**config.mk**
```make
export PLATFORM = asap7
export DESIGN_NAME = uart_inst_loader
export DESIGN_NICKNAME = d
export VERILOG_FILES = /design/src/rtl/uart_inst_loader_pkg.sv /design/src/rtl/uart_inst_loader_timeout.sv /design/src/rtl/uart_inst_loader.sv
export SDC_FILE = /design/constraint.sdc
export NUM_CORES = 1
export LEC_CHECK = 0
export CORE_AREA = 1 1 12.1 12.3
export CORNER = TC
export DETAILED_ROUTE_END_ITERATION = 7
export DIE_AREA = 0 0 13.1 13.3
export DONT_BUFFER_PORTS = 1
export GPL_ROUTABILITY_DRIVEN = 0
export GPL_TIMING_DRIVEN = 0
export PLACE_DENSITY_LB_ADDON = 0.08
export SYNTH_ARGS = -nofsm -noshare
export SYNTH_HDL_FRONTEND = slang
export SYNTH_SLANG_ARGS = --single-unit
```
**constraint.sdc**
```tcl
# times in ps, capacitances in fF
create_clock -name clk -period 510 [get_ports clk]
set_input_delay 102 -clock clk [delete_from_list [all_inputs] [get_ports clk]]
set_output_delay 102 -clock clk [all_outputs]
set_load 1 [all_outputs]
```
**src/rtl/uart_inst_loader_pkg.sv**
```systemverilog
// Shared definitions for the UART boot-time instruction loader:
// FSM state encoding, frame header constant and count-field width.
package uart_inst_loader_pkg;

  typedef enum logic [2:0] {
    ST_IDLE,
    ST_COUNT,
    ST_HI,
    ST_LO,
    ST_CSUM,
    ST_DONE
  } loader_state_t;

  localparam logic [7:0] LOADER_HDR   = 8'hA5;
  localparam int         LOADER_CNT_W = 8;

endpackage

```
**src/rtl/uart_inst_loader_timeout.sv**
```systemverilog
// Inter-byte idle watchdog for the instruction loader. expired goes high on
// the TIMEOUT_CYCLES-th consecutive enabled cycle since the last clear.
module loader_timeout #(
  parameter int TIMEOUT_CYCLES = 100000
) (
  input  logic clk,
  input  logic reset,
  input  logic clr,
  input  logic en,
  output logic expired
);

  localparam int                CNT_W = $clog2(TIMEOUT_CYCLES + 1);
  localparam logic [CNT_W-1:0]  LAST  = CNT_W'(TIMEOUT_CYCLES - 1);

  logic [CNT_W-1:0] count;

  assign expired = en && (count == LAST);

  always_ff @(posedge clk or negedge reset) begin
    if (!reset) begin
      count <= '0;
    end else if (clr) begin
      count <= '0;
    end else if (en && !expired) begin
      count <= count + 1'b1;
    end
  end

endmodule

```
**src/rtl/uart_inst_loader.sv**
```systemverilog
// Boot loader: frames UART bytes (A5, N, N x {hi,lo}) into 16-bit words and
// writes them to instruction memory. Optional checksum: UART_LOADER_CHECKSUM_EN.
module uart_inst_loader
  import uart_inst_loader_pkg::*;
#(
  parameter int ADDR_W         = 8,
  parameter int TIMEOUT_CYCLES = 100000
) (
  input  logic              clk,
  input  logic              reset,
  input  logic              rx_valid,
  input  logic [7:0]        rx_data,
  input  logic              rx_frame_err,
  output logic              imem_we,
  output logic [ADDR_W-1:0] imem_addr,
  output logic [15:0]       imem_wdata,
  output logic              cpu_hold,
  output logic              busy,
  output logic              load_done,
  output logic              load_error
);

  loader_state_t           state;
  logic [LOADER_CNT_W-1:0] count;
  logic [ADDR_W-1:0]       index;
  logic [7:0]              hi_byte;
`ifdef UART_LOADER_CHECKSUM_EN
  logic [7:0]              csum;
`endif
  logic byte_ok, tmo_clr, tmo_en, tmo_expired, abort;

  // A byte arriving together with a framing error is discarded.
  assign byte_ok = rx_valid && !rx_frame_err;
  assign tmo_clr = (state == ST_IDLE) || rx_valid;
  assign tmo_en  = (state != ST_IDLE) && !rx_valid;
  assign abort   = (state != ST_IDLE) && (rx_frame_err || tmo_expired);

  loader_timeout #(.TIMEOUT_CYCLES(TIMEOUT_CYCLES)) u_timeout (
    .clk     (clk),
    .reset   (reset),
    .clr     (tmo_clr),
    .en      (tmo_en),
    .expired (tmo_expired)
  );

  always_ff @(posedge clk or negedge reset) begin
    if (!reset) begin
      state      <= ST_IDLE;
      count      <= '0;
      index      <= '0;
      hi_byte    <= '0;
`ifdef UART_LOADER_CHECKSUM_EN
      csum       <= '0;
`endif
      imem_we    <= 1'b0;
      imem_addr  <= '0;
      imem_wdata <= '0;
      cpu_hold   <= 1'b0;
      busy       <= 1'b0;
      load_done  <= 1'b0;
      load_error <= 1'b0;
    end else begin
      imem_we   <= 1'b0;
      load_done <= 1'b0;
      // Errors leave cpu_hold high so a partial program never runs.
      if (abort) begin
        load_error <= 1'b1;
        busy       <= 1'b0;
        state      <= ST_IDLE;
      end else begin
        case (state)
          ST_IDLE: begin
            busy <= 1'b0;
            if (byte_ok && rx_data == LOADER_HDR) begin
              state      <= ST_COUNT;
              cpu_hold   <= 1'b1;
              busy       <= 1'b1;
              load_error <= 1'b0;
              index      <= '0;
`ifdef UART_LOADER_CHECKSUM_EN
              csum       <= '0;
`endif
            end
          end
          ST_COUNT: begin
            if (byte_ok) begin
              if (rx_data == '0) begin
                load_error <= 1'b1;
                busy       <= 1'b0;
                state      <= ST_IDLE;
              end else begin
                count <= rx_data;
                state <= ST_HI;
              end
            end
          end
          ST_HI: begin
            if (byte_ok) begin
              hi_byte <= rx_data;
`ifdef UART_LOADER_CHECKSUM_EN
              csum    <= csum ^ rx_data;
`endif
              state   <= ST_LO;
            end
          end
          ST_LO: begin
            if (byte_ok) begin
              imem_we    <= 1'b1;
              imem_addr  <= index;
              imem_wdata <= {hi_byte, rx_data};
              index      <= index + 1'b1;
`ifdef UART_LOADER_CHECKSUM_EN
              csum       <= csum ^ rx_data;
`endif
              if ((index + 1'b1) < ADDR_W'(count)) begin
                state <= ST_HI;
              end else begin
`ifdef UART_LOADER_CHECKSUM_EN
                state <= ST_CSUM;
`else
                state <= ST_DONE;
`endif
              end
            end
          end
`ifdef UART_LOADER_CHECKSUM_EN
          ST_CSUM: begin
            if (byte_ok) begin
              if (rx_data == csum) begin
                load_done <= 1'b1;
                cpu_hold  <= 1'b0;
                state     <= ST_DONE;
              end else begin
                load_error <= 1'b1;
                busy       <= 1'b0;
                state      <= ST_IDLE;
              end
            end
          end
          ST_DONE: begin
            busy  <= 1'b0;
            state <= ST_IDLE;
          end
`else
          // busy drops one cycle after load_done, from the IDLE branch.
          ST_DONE: begin
            load_done <= 1'b1;
            cpu_hold  <= 1'b0;
            state     <= ST_IDLE;
          end
`endif
          default: state <= ST_IDLE;
        endcase
      end
    end
  end

endmodule

```
==> results of run 1 <==
-- sequential cells by signal (all words and copies together), names as in the netlist --
| name | flops |
|---|---|
| load_error | 1 |
| imem_we | 1 |
| load_done | 1 |
| busy | 1 |
| state | 3 |
| count | 8 |
| imem_wdata | 16 |
| cpu_hold | 1 |
| index | 8 |
| imem_addr | 8 |
| hi_byte | 8 |
| u_timeout.count | 17 |
-- Yosys cell counts (all sizes together) --
cell / instances
AND4: 4
AOI21: 7
OA211: 6
DFFASRHQN: 73
AND3: 15
AND5: 2
OA21: 35
OR2: 7
OR5: 4
AO32: 3
NAND2: 35
OA22: 1
XNOR2: 4
AO221: 1
TIEHI: 1
OAI21: 10
AO22: 1
BUF: 16
NOR2: 17
INV: 53
AND2: 23
OR4: 11
OR3: 11
XOR2: 3
AO21: 32
-- power by group through the flow --
| stage | combinational (uW) | clock (uW) | sequential, uW |
|---|---|---|---|
| after floorplan | 223 | 0 | 257 |
| after global placement | 245 | 0 | 261 |
| after detailed placement | 246 | 0 | 261 |
| after CTS | 247 | 123 | 257 |
| after global routing | 260 | 129 | 260 |
| final | 245 | 121 | 256 |
-- final timing paths --
path,cells after the start,startpoint,end
min in group clk,1,rx_data[3],count[3]$_DFFE_PN0P_
min,0,reset,u_timeout.count[2]$_DFFE_PN0P_
max in group asynchronous,0,reset,imem_addr[5]$_DFFE_PN0P_
max reg2reg,8,u_timeout.count[4]$_DFFE_PN0P_,u_timeout.count[16]$_DFFE_PN0P_
min reg2reg,1,imem_addr[1]$_DFFE_PN0P_,imem_addr[1]$_DFFE_PN0P_
max,8,u_timeout.count[4]$_DFFE_PN0P_,u_timeout.count[16]$_DFFE_PN0P_
-- per-layer routing --
metal  up-vias  track usage  wire [um]
M1        1337            -          -
M2        2001        0.177        430
M3         153        0.125        433
M4          22       0.0287         92
M5           0       0.0236         22
M6           0            0          0
M7           -            0          0
-- cell families after synthesis --
logic type / synth area share
compound gates: 0.182
xor+xnor: 0.0208
buf+inv: 0.0654
flops: 0.513
other cells: 0.000811
simple gates: 0.218
-- metrics by stage --
| step | worst slack (ps) | hold slack, ps | power [uW] |
|---|---|---|---|
| 5_1_grt | 81.7 | 5.87 | 648 |
| 3_5_place_dp | 98.4 | 58.3 | 507 |
| 2_1_floorplan | 117 | 56.0 | 480 |
| 3_3_place_gp | 99.9 | 57.9 | 506 |
| 4_1_cts | 91.7 | 9.63 | 627 |
| 6_report | 91.2 | 11.6 | 622 |
-- worst max-delay path, cell delays in order, from the launching register on --
cell         delay (ps)
DFFASRHQNx1          80
OR5x1                66
OR4x1                54
OR3x1                46
OR4x1                53
OR3x1                41
NOR2x1               15
XNOR2x2              25
AND2x4               18
-- layout make-up --
class,instances,share of cell area
plain buffers,16,0.0197
clock buffers,15,0.0292
clock inverters,1,0.00119
inverters,53,0.0378
multi-input cells,232,0.370
flip-flops and latches,73,0.451
well taps,82,0.0390
tie cells,73,0.0521
==> impl_metrics.env, run 1 <==
export IMPL_fin_util=0.501
export IMPL_rows=41
export IMPL_maxCapViolCount=0
export IMPL_fin_crit_sh=0.821
export IMPL_grt_max_degree=74
export IMPL_clockPowerShare=0.194
export IMPL_path_class="reg2reg"
export IMPL_grt_usage=0.0709
export IMPL_seq_area_um2=27.7
export IMPL_drt_pre_antenna_iters=3
export IMPL_netSwitchingPower_uw=213
export IMPL_syn_area_per_cell_um2=0.144
export IMPL_synth_seq_cells=73
export IMPL_cp_required_ps=556
export IMPL_ctsHtreeMaxLevel=3
export IMPL_root_buffer="BUFx4"
export IMPL_coreArea_um2=123
export IMPL_synth_top_cell_by_area="DFFASRHQNx1"
export IMPL_cts_tree="built"
export IMPL_tightest_slew_ps=67.6
export IMPL_cts_resized=0
export IMPL_synthDistinctLibCells=27
export IMPL_numCtsBuffers=9
export IMPL_ys_seq_area_frac=0.513
export IMPL_hold_viol=0
export IMPL_hold_buffers=0
export IMPL_comb_power_share=0.394
export IMPL_seq_power_share=0.412
export IMPL_netlist_area_leader_share=0.513
export IMPL_slew_headroom=0.789
export IMPL_dieArea_um2=174
export IMPL_avgViaCountPerCell=6.45
export IMPL_grt_pass1_vias=3143
export IMPL_vias=3513
export IMPL_wirelength_um=979
export IMPL_netlist_area_um2=53.9
export IMPL_die_x_um=13.1
export IMPL_worstSetupEndpointType="register"
export IMPL_drt_iter0_drc=78
export IMPL_diodes=0
export IMPL_port_buffers=0
export IMPL_grt_pass1_wl_mm=1.55
export IMPL_drive_above_1_share=0.240
export IMPL_fin_setup_tns_ps=0
export IMPL_post_route_min_period_ps=419
export IMPL_synth_area_leaders="DFFASRHQNx1 51%, OA21x2 6.6%, NAND2x1 5.7%"
export IMPL_place_inst=529
export IMPL_peakVddDrop_mv=4.77
export IMPL_wl_per_cell_um=1.80
export IMPL_grt_remaining_overflow=0
export IMPL_cts_sinks=73
export IMPL_clock_latency_ps=63
export IMPL_slew_violations=0
export IMPL_p_int_uw=409
export IMPL_multiInputGateArea_um2=22.7
export IMPL_final_cell_mix="73 x DFFASRHQNx1, 73 x TIEHIx1, 53 x INVx1, 35 x NAND2x1, 35 x OA21x2"
export IMPL_rsz0062_at_grt="false"
export IMPL_postCtsSetupBuffers=0
export IMPL_ant_nets=0
export IMPL_netSwitchingFraction=0.343
export IMPL_status="complete, no violations"
export IMPL_fin_area_um2=61.3
export IMPL_fill_cells=654
export IMPL_max_freq_mhz=2390
export IMPL_initial_core_util=0.440
export IMPL_path_max_fanout=5
export IMPL_synthCells=375
export IMPL_rrSetupSlack_ps=91
export IMPL_cp_start_kind="register"
export IMPL_fin_skew_ps=4.54
export IMPL_final_setup_viol_count=0
export IMPL_crit_arrival_ps=464
export IMPL_p_leak_uw=0.0409
export IMPL_io_pins=41
export IMPL_hpwl_um=698
export IMPL_p_per_area_nw_per_um2=10100
export IMPL_worstHoldPathType="in2async"
export IMPL_placed_area_um2=59.5
export IMPL_path_clk_slew_ps=23
export IMPL_syn2layout_area_growth_pct=13.7
export IMPL_cts_path_max_buffers=2
export IMPL_drc_errors=0
export IMPL_yosys_warnings=1
export IMPL_die_h_um=13.3
export IMPL_layout_nets=470
export IMPL_fin_cells=545
Power figures use the tool's default switching activity.
==> inputs of run 2 (changes only) <==
==> constraint.sdc (replaced) <==
# times in ps, capacitances in fF
create_clock -name clk -period 410 [get_ports clk]
set_input_delay 82 -clock clk [delete_from_list [all_inputs] [get_ports clk]]
set_output_delay 82 -clock clk [all_outputs]
set_load 1 [all_outputs]
==> impl_metrics.env, run 2 (synthesis results as in run 1) <==
export IMPL_status="complete, no violations"
export IMPL_cp_slowest_cell="DFFASRHQNx1"
export IMPL_ctsHtreeMaxLevel=3
export IMPL_hold_viol=0
export IMPL_final_cell_mix="73 x DFFASRHQNx1, 73 x TIEHIx1, 53 x INVx1, 35 x NAND2x1, 35 x OA21x2"
export IMPL_slew_violations=0
export IMPL_p_leak_uw=0.0421
export IMPL_fin_skew_ps=4.68
export IMPL_vias=3534
export IMPL_grt_usage=0.0714
export IMPL_grt_max_degree=74
export IMPL_reg2reg_to="u_timeout.count[16]$_DFFE_PN0P_"
export IMPL_fin_crit_sh=0.979
export IMPL_fin_setup_tns_ps=0
export IMPL_drive_above_1_share=0.249
export IMPL_avgViaCountPerCell=6.41
export IMPL_fin_cells=551
export IMPL_rr_worst_depth=8
export IMPL_path_max_fanout=5
export IMPL_cp_required_ps=456
export IMPL_wl_m2_um=434
export IMPL_crit_family="simple AND/OR/NAND/NOR gates"
export IMPL_min_to="count[0]$_DFFE_PN0P_"
export IMPL_syn2layout_area_growth_pct=14.9
export IMPL_p_per_area_nw_per_um2=12600
export IMPL_grt_remaining_overflow=0
export IMPL_peakVddDrop_mv=5.93
export IMPL_hpwl_um=698
export IMPL_cts_path_max_buffers=2
export IMPL_regMostFlops="u_timeout.count"
export IMPL_cts_sinks=73
export IMPL_drc_errors=0
export IMPL_layout_nets=476
export IMPL_grt_pass1_vias=3181
export IMPL_coreArea_um2=123
export IMPL_critPathMaxStageDelay_ps=66
export IMPL_maxCapViolCount=0
export IMPL_rrSetupSlack_ps=9
export IMPL_root_buffer="BUFx4"
export IMPL_post_route_min_period_ps=401
export IMPL_fill_cells=661
export IMPL_m3_length_um=440
export IMPL_path_class="reg2reg"
export IMPL_worstHoldPathType="in2reg"
export IMPL_die_x_um=13.1
export IMPL_r2r_start="u_timeout.count[4]$_DFFE_PN0P_"
export IMPL_reg_top3="u_timeout.count x17, imem_wdata x16"
export IMPL_ant_nets=0
export IMPL_largest_reg_flops=17
export IMPL_slew_headroom=0.684
export IMPL_final_setup_viol_count=0
export IMPL_rsz0062_at_grt="false"
export IMPL_io_pins=41
export IMPL_path_clk_slew_ps=24
export IMPL_wl_m4_um=88
export IMPL_numCtsBuffers=9
export IMPL_tightest_slew_ps=101
export IMPL_hold_path_startpoint="rx_data[0]"
export IMPL_rows=41
export IMPL_wl_per_cell_um=1.79
export IMPL_place_inst=529
export IMPL_cp_start_kind="register"
export IMPL_path_buf_inv=0
export IMPL_cts_tree="built"
export IMPL_max_freq_mhz=2490
export IMPL_whs_path_depth=1
export IMPL_wirelength_um=987
export IMPL_diodes=0
export IMPL_cp_cell_sequence="OR5x1, OR4x1, OR3x1, OR4x1, OR3x1, NOR2x1, XNOR2x2, AND2x4"
export IMPL_port_buffers=0
export IMPL_drt_pre_antenna_iters=3
export IMPL_die_h_um=13.3
export IMPL_grt_pass1_wl_mm=1.57
export IMPL_dieArea_um2=174
export IMPL_drt_iter0_drc=83
export IMPL_clock_latency_ps=63
export IMPL_initial_core_util=0.440
export IMPL_worstSetupEndpointType="register"
export IMPL_crit_arrival_ps=447
-- run 2: layout make-up --
type | count | area (um^2) | area share
Buffer | 16 | 1.21 | 0.0195
Clock buffer | 15 | 1.79 | 0.0289
Clock inverter | 1 | 0.0729 | 0.00118
Inverter | 53 | 2.32 | 0.0374
Multi-Input combinational cell | 232 | 22.7 | 0.366
Sequential cell | 73 | 27.7 | 0.447
Tap cell | 82 | 2.39 | 0.0386
Tie cell | 73 | 3.19 | 0.0515
Timing Repair Buffer | 6 | 0.612 | 0.00988
-- run 2: metrics by stage --
stage / worst slack (ps) / utilization / total power, uW / instance area (um^2) / hold slack (ps)
4_1_cts: 4.21 / 0.504 / 787 / 61.8 / 18.9
5_1_grt: 0.444 / 0.506 / 814 / 62.0 / 16.1
3_5_place_dp: -1.58 / 0.485 / 631 / 59.5 / 58.3
6_report: 8.55 / 0.506 / 781 / 62.0 / 20.8
3_3_place_gp: -0.0966 / 0.485 / 630 / 59.5 / 57.9
2_1_floorplan: 16.5 / - / 597 / 57.1 / 56.0
-- run 2: worst max path at each step --
stage                                         startpoint                               to  slack [ps]  cells past startpoint
final                     u_timeout.count[4]$_DFFE_PN0P_  u_timeout.count[16]$_DFFE_PN0P_           9                      8
after global routing      u_timeout.count[4]$_DFFE_PN0P_  u_timeout.count[16]$_DFFE_PN0P_         0.4                      8
after global placement    u_timeout.count[4]$_DFFE_PN0P_  u_timeout.count[16]$_DFFE_PN0P_        -0.1                      8
after CTS                 u_timeout.count[2]$_DFFE_PN0P_  u_timeout.count[16]$_DFFE_PN0P_           4                      8
after floorplan           u_timeout.count[4]$_DFFE_PN0P_  u_timeout.count[16]$_DFFE_PN0P_          17                      8
after detailed placement  u_timeout.count[4]$_DFFE_PN0P_  u_timeout.count[16]$_DFFE_PN0P_          -2                      8
-- run 2: what timing repair did --
item	4_1_cts	5_1_grt
setup buffers	3	2
hold buffers	1	0
setup endpoints to repair	2	1
hold endpoints to repair	73	0
-- run 2: routing by layer --
metal	GRT usage	vias up	part of all wire
M1	-	1349	-
M2	0.178	2012	0.44
M6	0	0	0
M5	0.0236	0	0.023
M4	0.0287	23	0.089
M7	0	-	0
M3	0.126	150	0.45
-- run 2: power by group --
part	switching [uW]	internal (uW)
Sequential	40.6	276
Combinational	158	155
Clock	70.7	79.5
Total	270	511
==> inputs of run 3 (changes only) <==
--- a/config.mk
+++ b/config.mk
@@ -5,11 +5,11 @@
 export SDC_FILE = /design/constraint.sdc
 export NUM_CORES = 1
 export LEC_CHECK = 0
+export BUFFER_PORTS_ARGS = -buffer_cell BUFx4_ASAP7_75t_R
 export CORE_AREA = 1 1 12.1 12.3
 export CORNER = TC
 export DETAILED_ROUTE_END_ITERATION = 7
 export DIE_AREA = 0 0 13.1 13.3
-export DONT_BUFFER_PORTS = 1
 export GPL_ROUTABILITY_DRIVEN = 0
 export GPL_TIMING_DRIVEN = 0
 export PLACE_DENSITY_LB_ADDON = 0.08
==> impl_metrics.env, run 3 (synthesis results as in run 1) <==
export IMPL_cts_path_max_buffers=2
export IMPL_netSwitchingPower_uw=287
export IMPL_clock_latency_ps=63
export IMPL_wl_m2_um=426
export IMPL_die_x_um=13.1
export IMPL_path_max_fanout=5
export IMPL_fin_crit_sh=0.982
export IMPL_p_leak_uw=0.0468
export IMPL_final_setup_viol_count=0
export IMPL_seq_area_um2=27.7
export IMPL_grt_pass1_wl_mm=1.63
export IMPL_grt_pass1_vias=3380
export IMPL_wirelength_mm=1.00
export IMPL_cts_resized=0
export IMPL_coreArea_um2=123
export IMPL_p_int_uw=553
export IMPL_rsz0062_at_grt="false"
export IMPL_grt_usage=0.0732
export IMPL_path_clk_slew_ps=24
export IMPL_post_route_min_period_ps=403
export IMPL_worstHoldPathType="in2async"
export IMPL_comb_power_share=0.452
export IMPL_cp_required_ps=457
export IMPL_crit_arrival_ps=450
export IMPL_seq_power_share=0.378
export IMPL_worstSetupEndpointType="register"
export IMPL_status="complete, no violations"
export IMPL_drc_errors=0
export IMPL_root_buffer="BUFx4"
export IMPL_fin_skew_ps=3.75
export IMPL_m3_length_um=469
export IMPL_hold_viol=0
export IMPL_wl_m4_um=90
export IMPL_cp_slowest_cell="DFFASRHQNx1"
export IMPL_drt_iter0_drc=116
export IMPL_maxCapViolCount=0
export IMPL_hold_buffers=0
export IMPL_setup_ws_ps=7.30
export IMPL_multiInputGateArea_um2=22.7
export IMPL_max_freq_mhz=2480
export IMPL_p_per_area_nw_per_um2=12800
export IMPL_dieArea_um2=174
export IMPL_fill_cells=681
export IMPL_cts_sinks=73
export IMPL_wl_per_cell_um=1.70
export IMPL_rows=41
export IMPL_layout_nets=514
export IMPL_cp_start_kind="register"
export IMPL_initial_core_util=0.440
export IMPL_syn2layout_area_growth_pct=21.7
export IMPL_clockPowerShare=0.170
export IMPL_cp_cell_sequence="OR5x1, OR4x1, OR3x1, OR4x1, OR3x1, NOR2x1, XNOR2x2, AND2x4"
export IMPL_reg_top3="u_timeout.count x17, imem_wdata x16"
export IMPL_regMostFlops="u_timeout.count"
export IMPL_grt_max_degree=74
export IMPL_path_class="reg2reg"
export IMPL_drt_pre_antenna_iters=2
export IMPL_vias=3661
export IMPL_drive_above_1_share=0.306
export IMPL_peakVddDrop_mv=5.48
export IMPL_numCtsBuffers=9
export IMPL_hpwl_um=702
export IMPL_grt_remaining_overflow=0
export IMPL_diodes=0
export IMPL_slew_violations=0
export IMPL_power_uw=840
export IMPL_critPathMaxStageDelay_ps=73
export IMPL_io_pins=41
export IMPL_avgViaCountPerCell=6.22
export IMPL_largest_reg_flops=17
export IMPL_final_cell_mix="73 x DFFASRHQNx1, 73 x TIEHIx1, 53 x INVx1, 49 x BUFx4"
export IMPL_netSwitchingFraction=0.342
export IMPL_port_buffers=40
export IMPL_ant_nets=0
export IMPL_post_place_ws_ps=-1.06
export IMPL_cts_tree="built"
export IMPL_die_h_um=13.3
export IMPL_ctsHtreeMaxLevel=3
export IMPL_tightest_slew_ps=186
export IMPL_slew_headroom=0.419
==> run 3: final timing paths <==
path	startpoint	to	slack (ps)	depth (start not counted)
setup / recovery	u_timeout.count[2]$_DFFE_PN0P_	u_timeout.count[16]$_DFFE_PN0P_	7	8
hold / removal	reset	load_done$_DFF_PN0_	47	1
setup reg to reg	u_timeout.count[2]$_DFFE_PN0P_	u_timeout.count[16]$_DFFE_PN0P_	7	8
hold reg to reg	imem_addr[1]$_DFFE_PN0P_	imem_addr[1]$_DFFE_PN0P_	57	1
max in group asynchronous	reset	index[5]$_DFFE_PN0P_	311	1
min in group clk	rx_data[3]	count[3]$_DFFE_PN0P_	48	2
==> run 3: power by group through the flow <==
stage	clock, uW	combinational, uW	sequential [uW]
4_1_cts	145	383	318
6_report	143	380	318
2_1_floorplan	0	278	319
5_1_grt	152	402	322
3_3_place_gp	0	375	325
3_5_place_dp	0	377	325
==> run 3: what timing repair did <==
action                     CTS  global route
setup buffers                3             1
setup endpoints to repair    1             1
pin swaps                    1             0
==> run 3: final cells by class <==
class,count,area share
plain buffers,16,0.0184
multi-input cells,232,0.346
clock buffers,13,0.0220
repair buffers,44,0.0675
clock inverters,3,0.00422
tie cells,73,0.0487
inverters,53,0.0353
flip-flops and latches,73,0.422
well taps,82,0.0364
==> run 3: critical path: cells and delay by family (launching register included) <==
family	cells	cell delay (ps)
and+or+nand+nor	7	286
DFF	1	73
xor gates and xnor gates	1	26
==> run 3: per-stage QoR <==
step	area, um^2	hold slack (ps)	utilization	instances	TNS [ps]
6_report	65.6	46.8	0.536	589	0
2_1_floorplan	57.1	56.0	-	447	0
3_5_place_dp	63.6	58.4	0.519	569	-1.06
3_3_place_gp	63.6	57.7	0.519	569	0
5_1_grt	65.6	44.0	0.536	589	0
4_1_cts	65.5	46.5	0.535	588	0
==> run 3: per-layer routing <==
layer,track usage,part of all wire,up-vias
M1,-,-,1425
M2,0.185,0.43,2049
M3,0.131,0.47,166
M4,0.0311,0.090,21
M5,0.0184,0.015,0
M6,0,0,0
M7,0,0,-
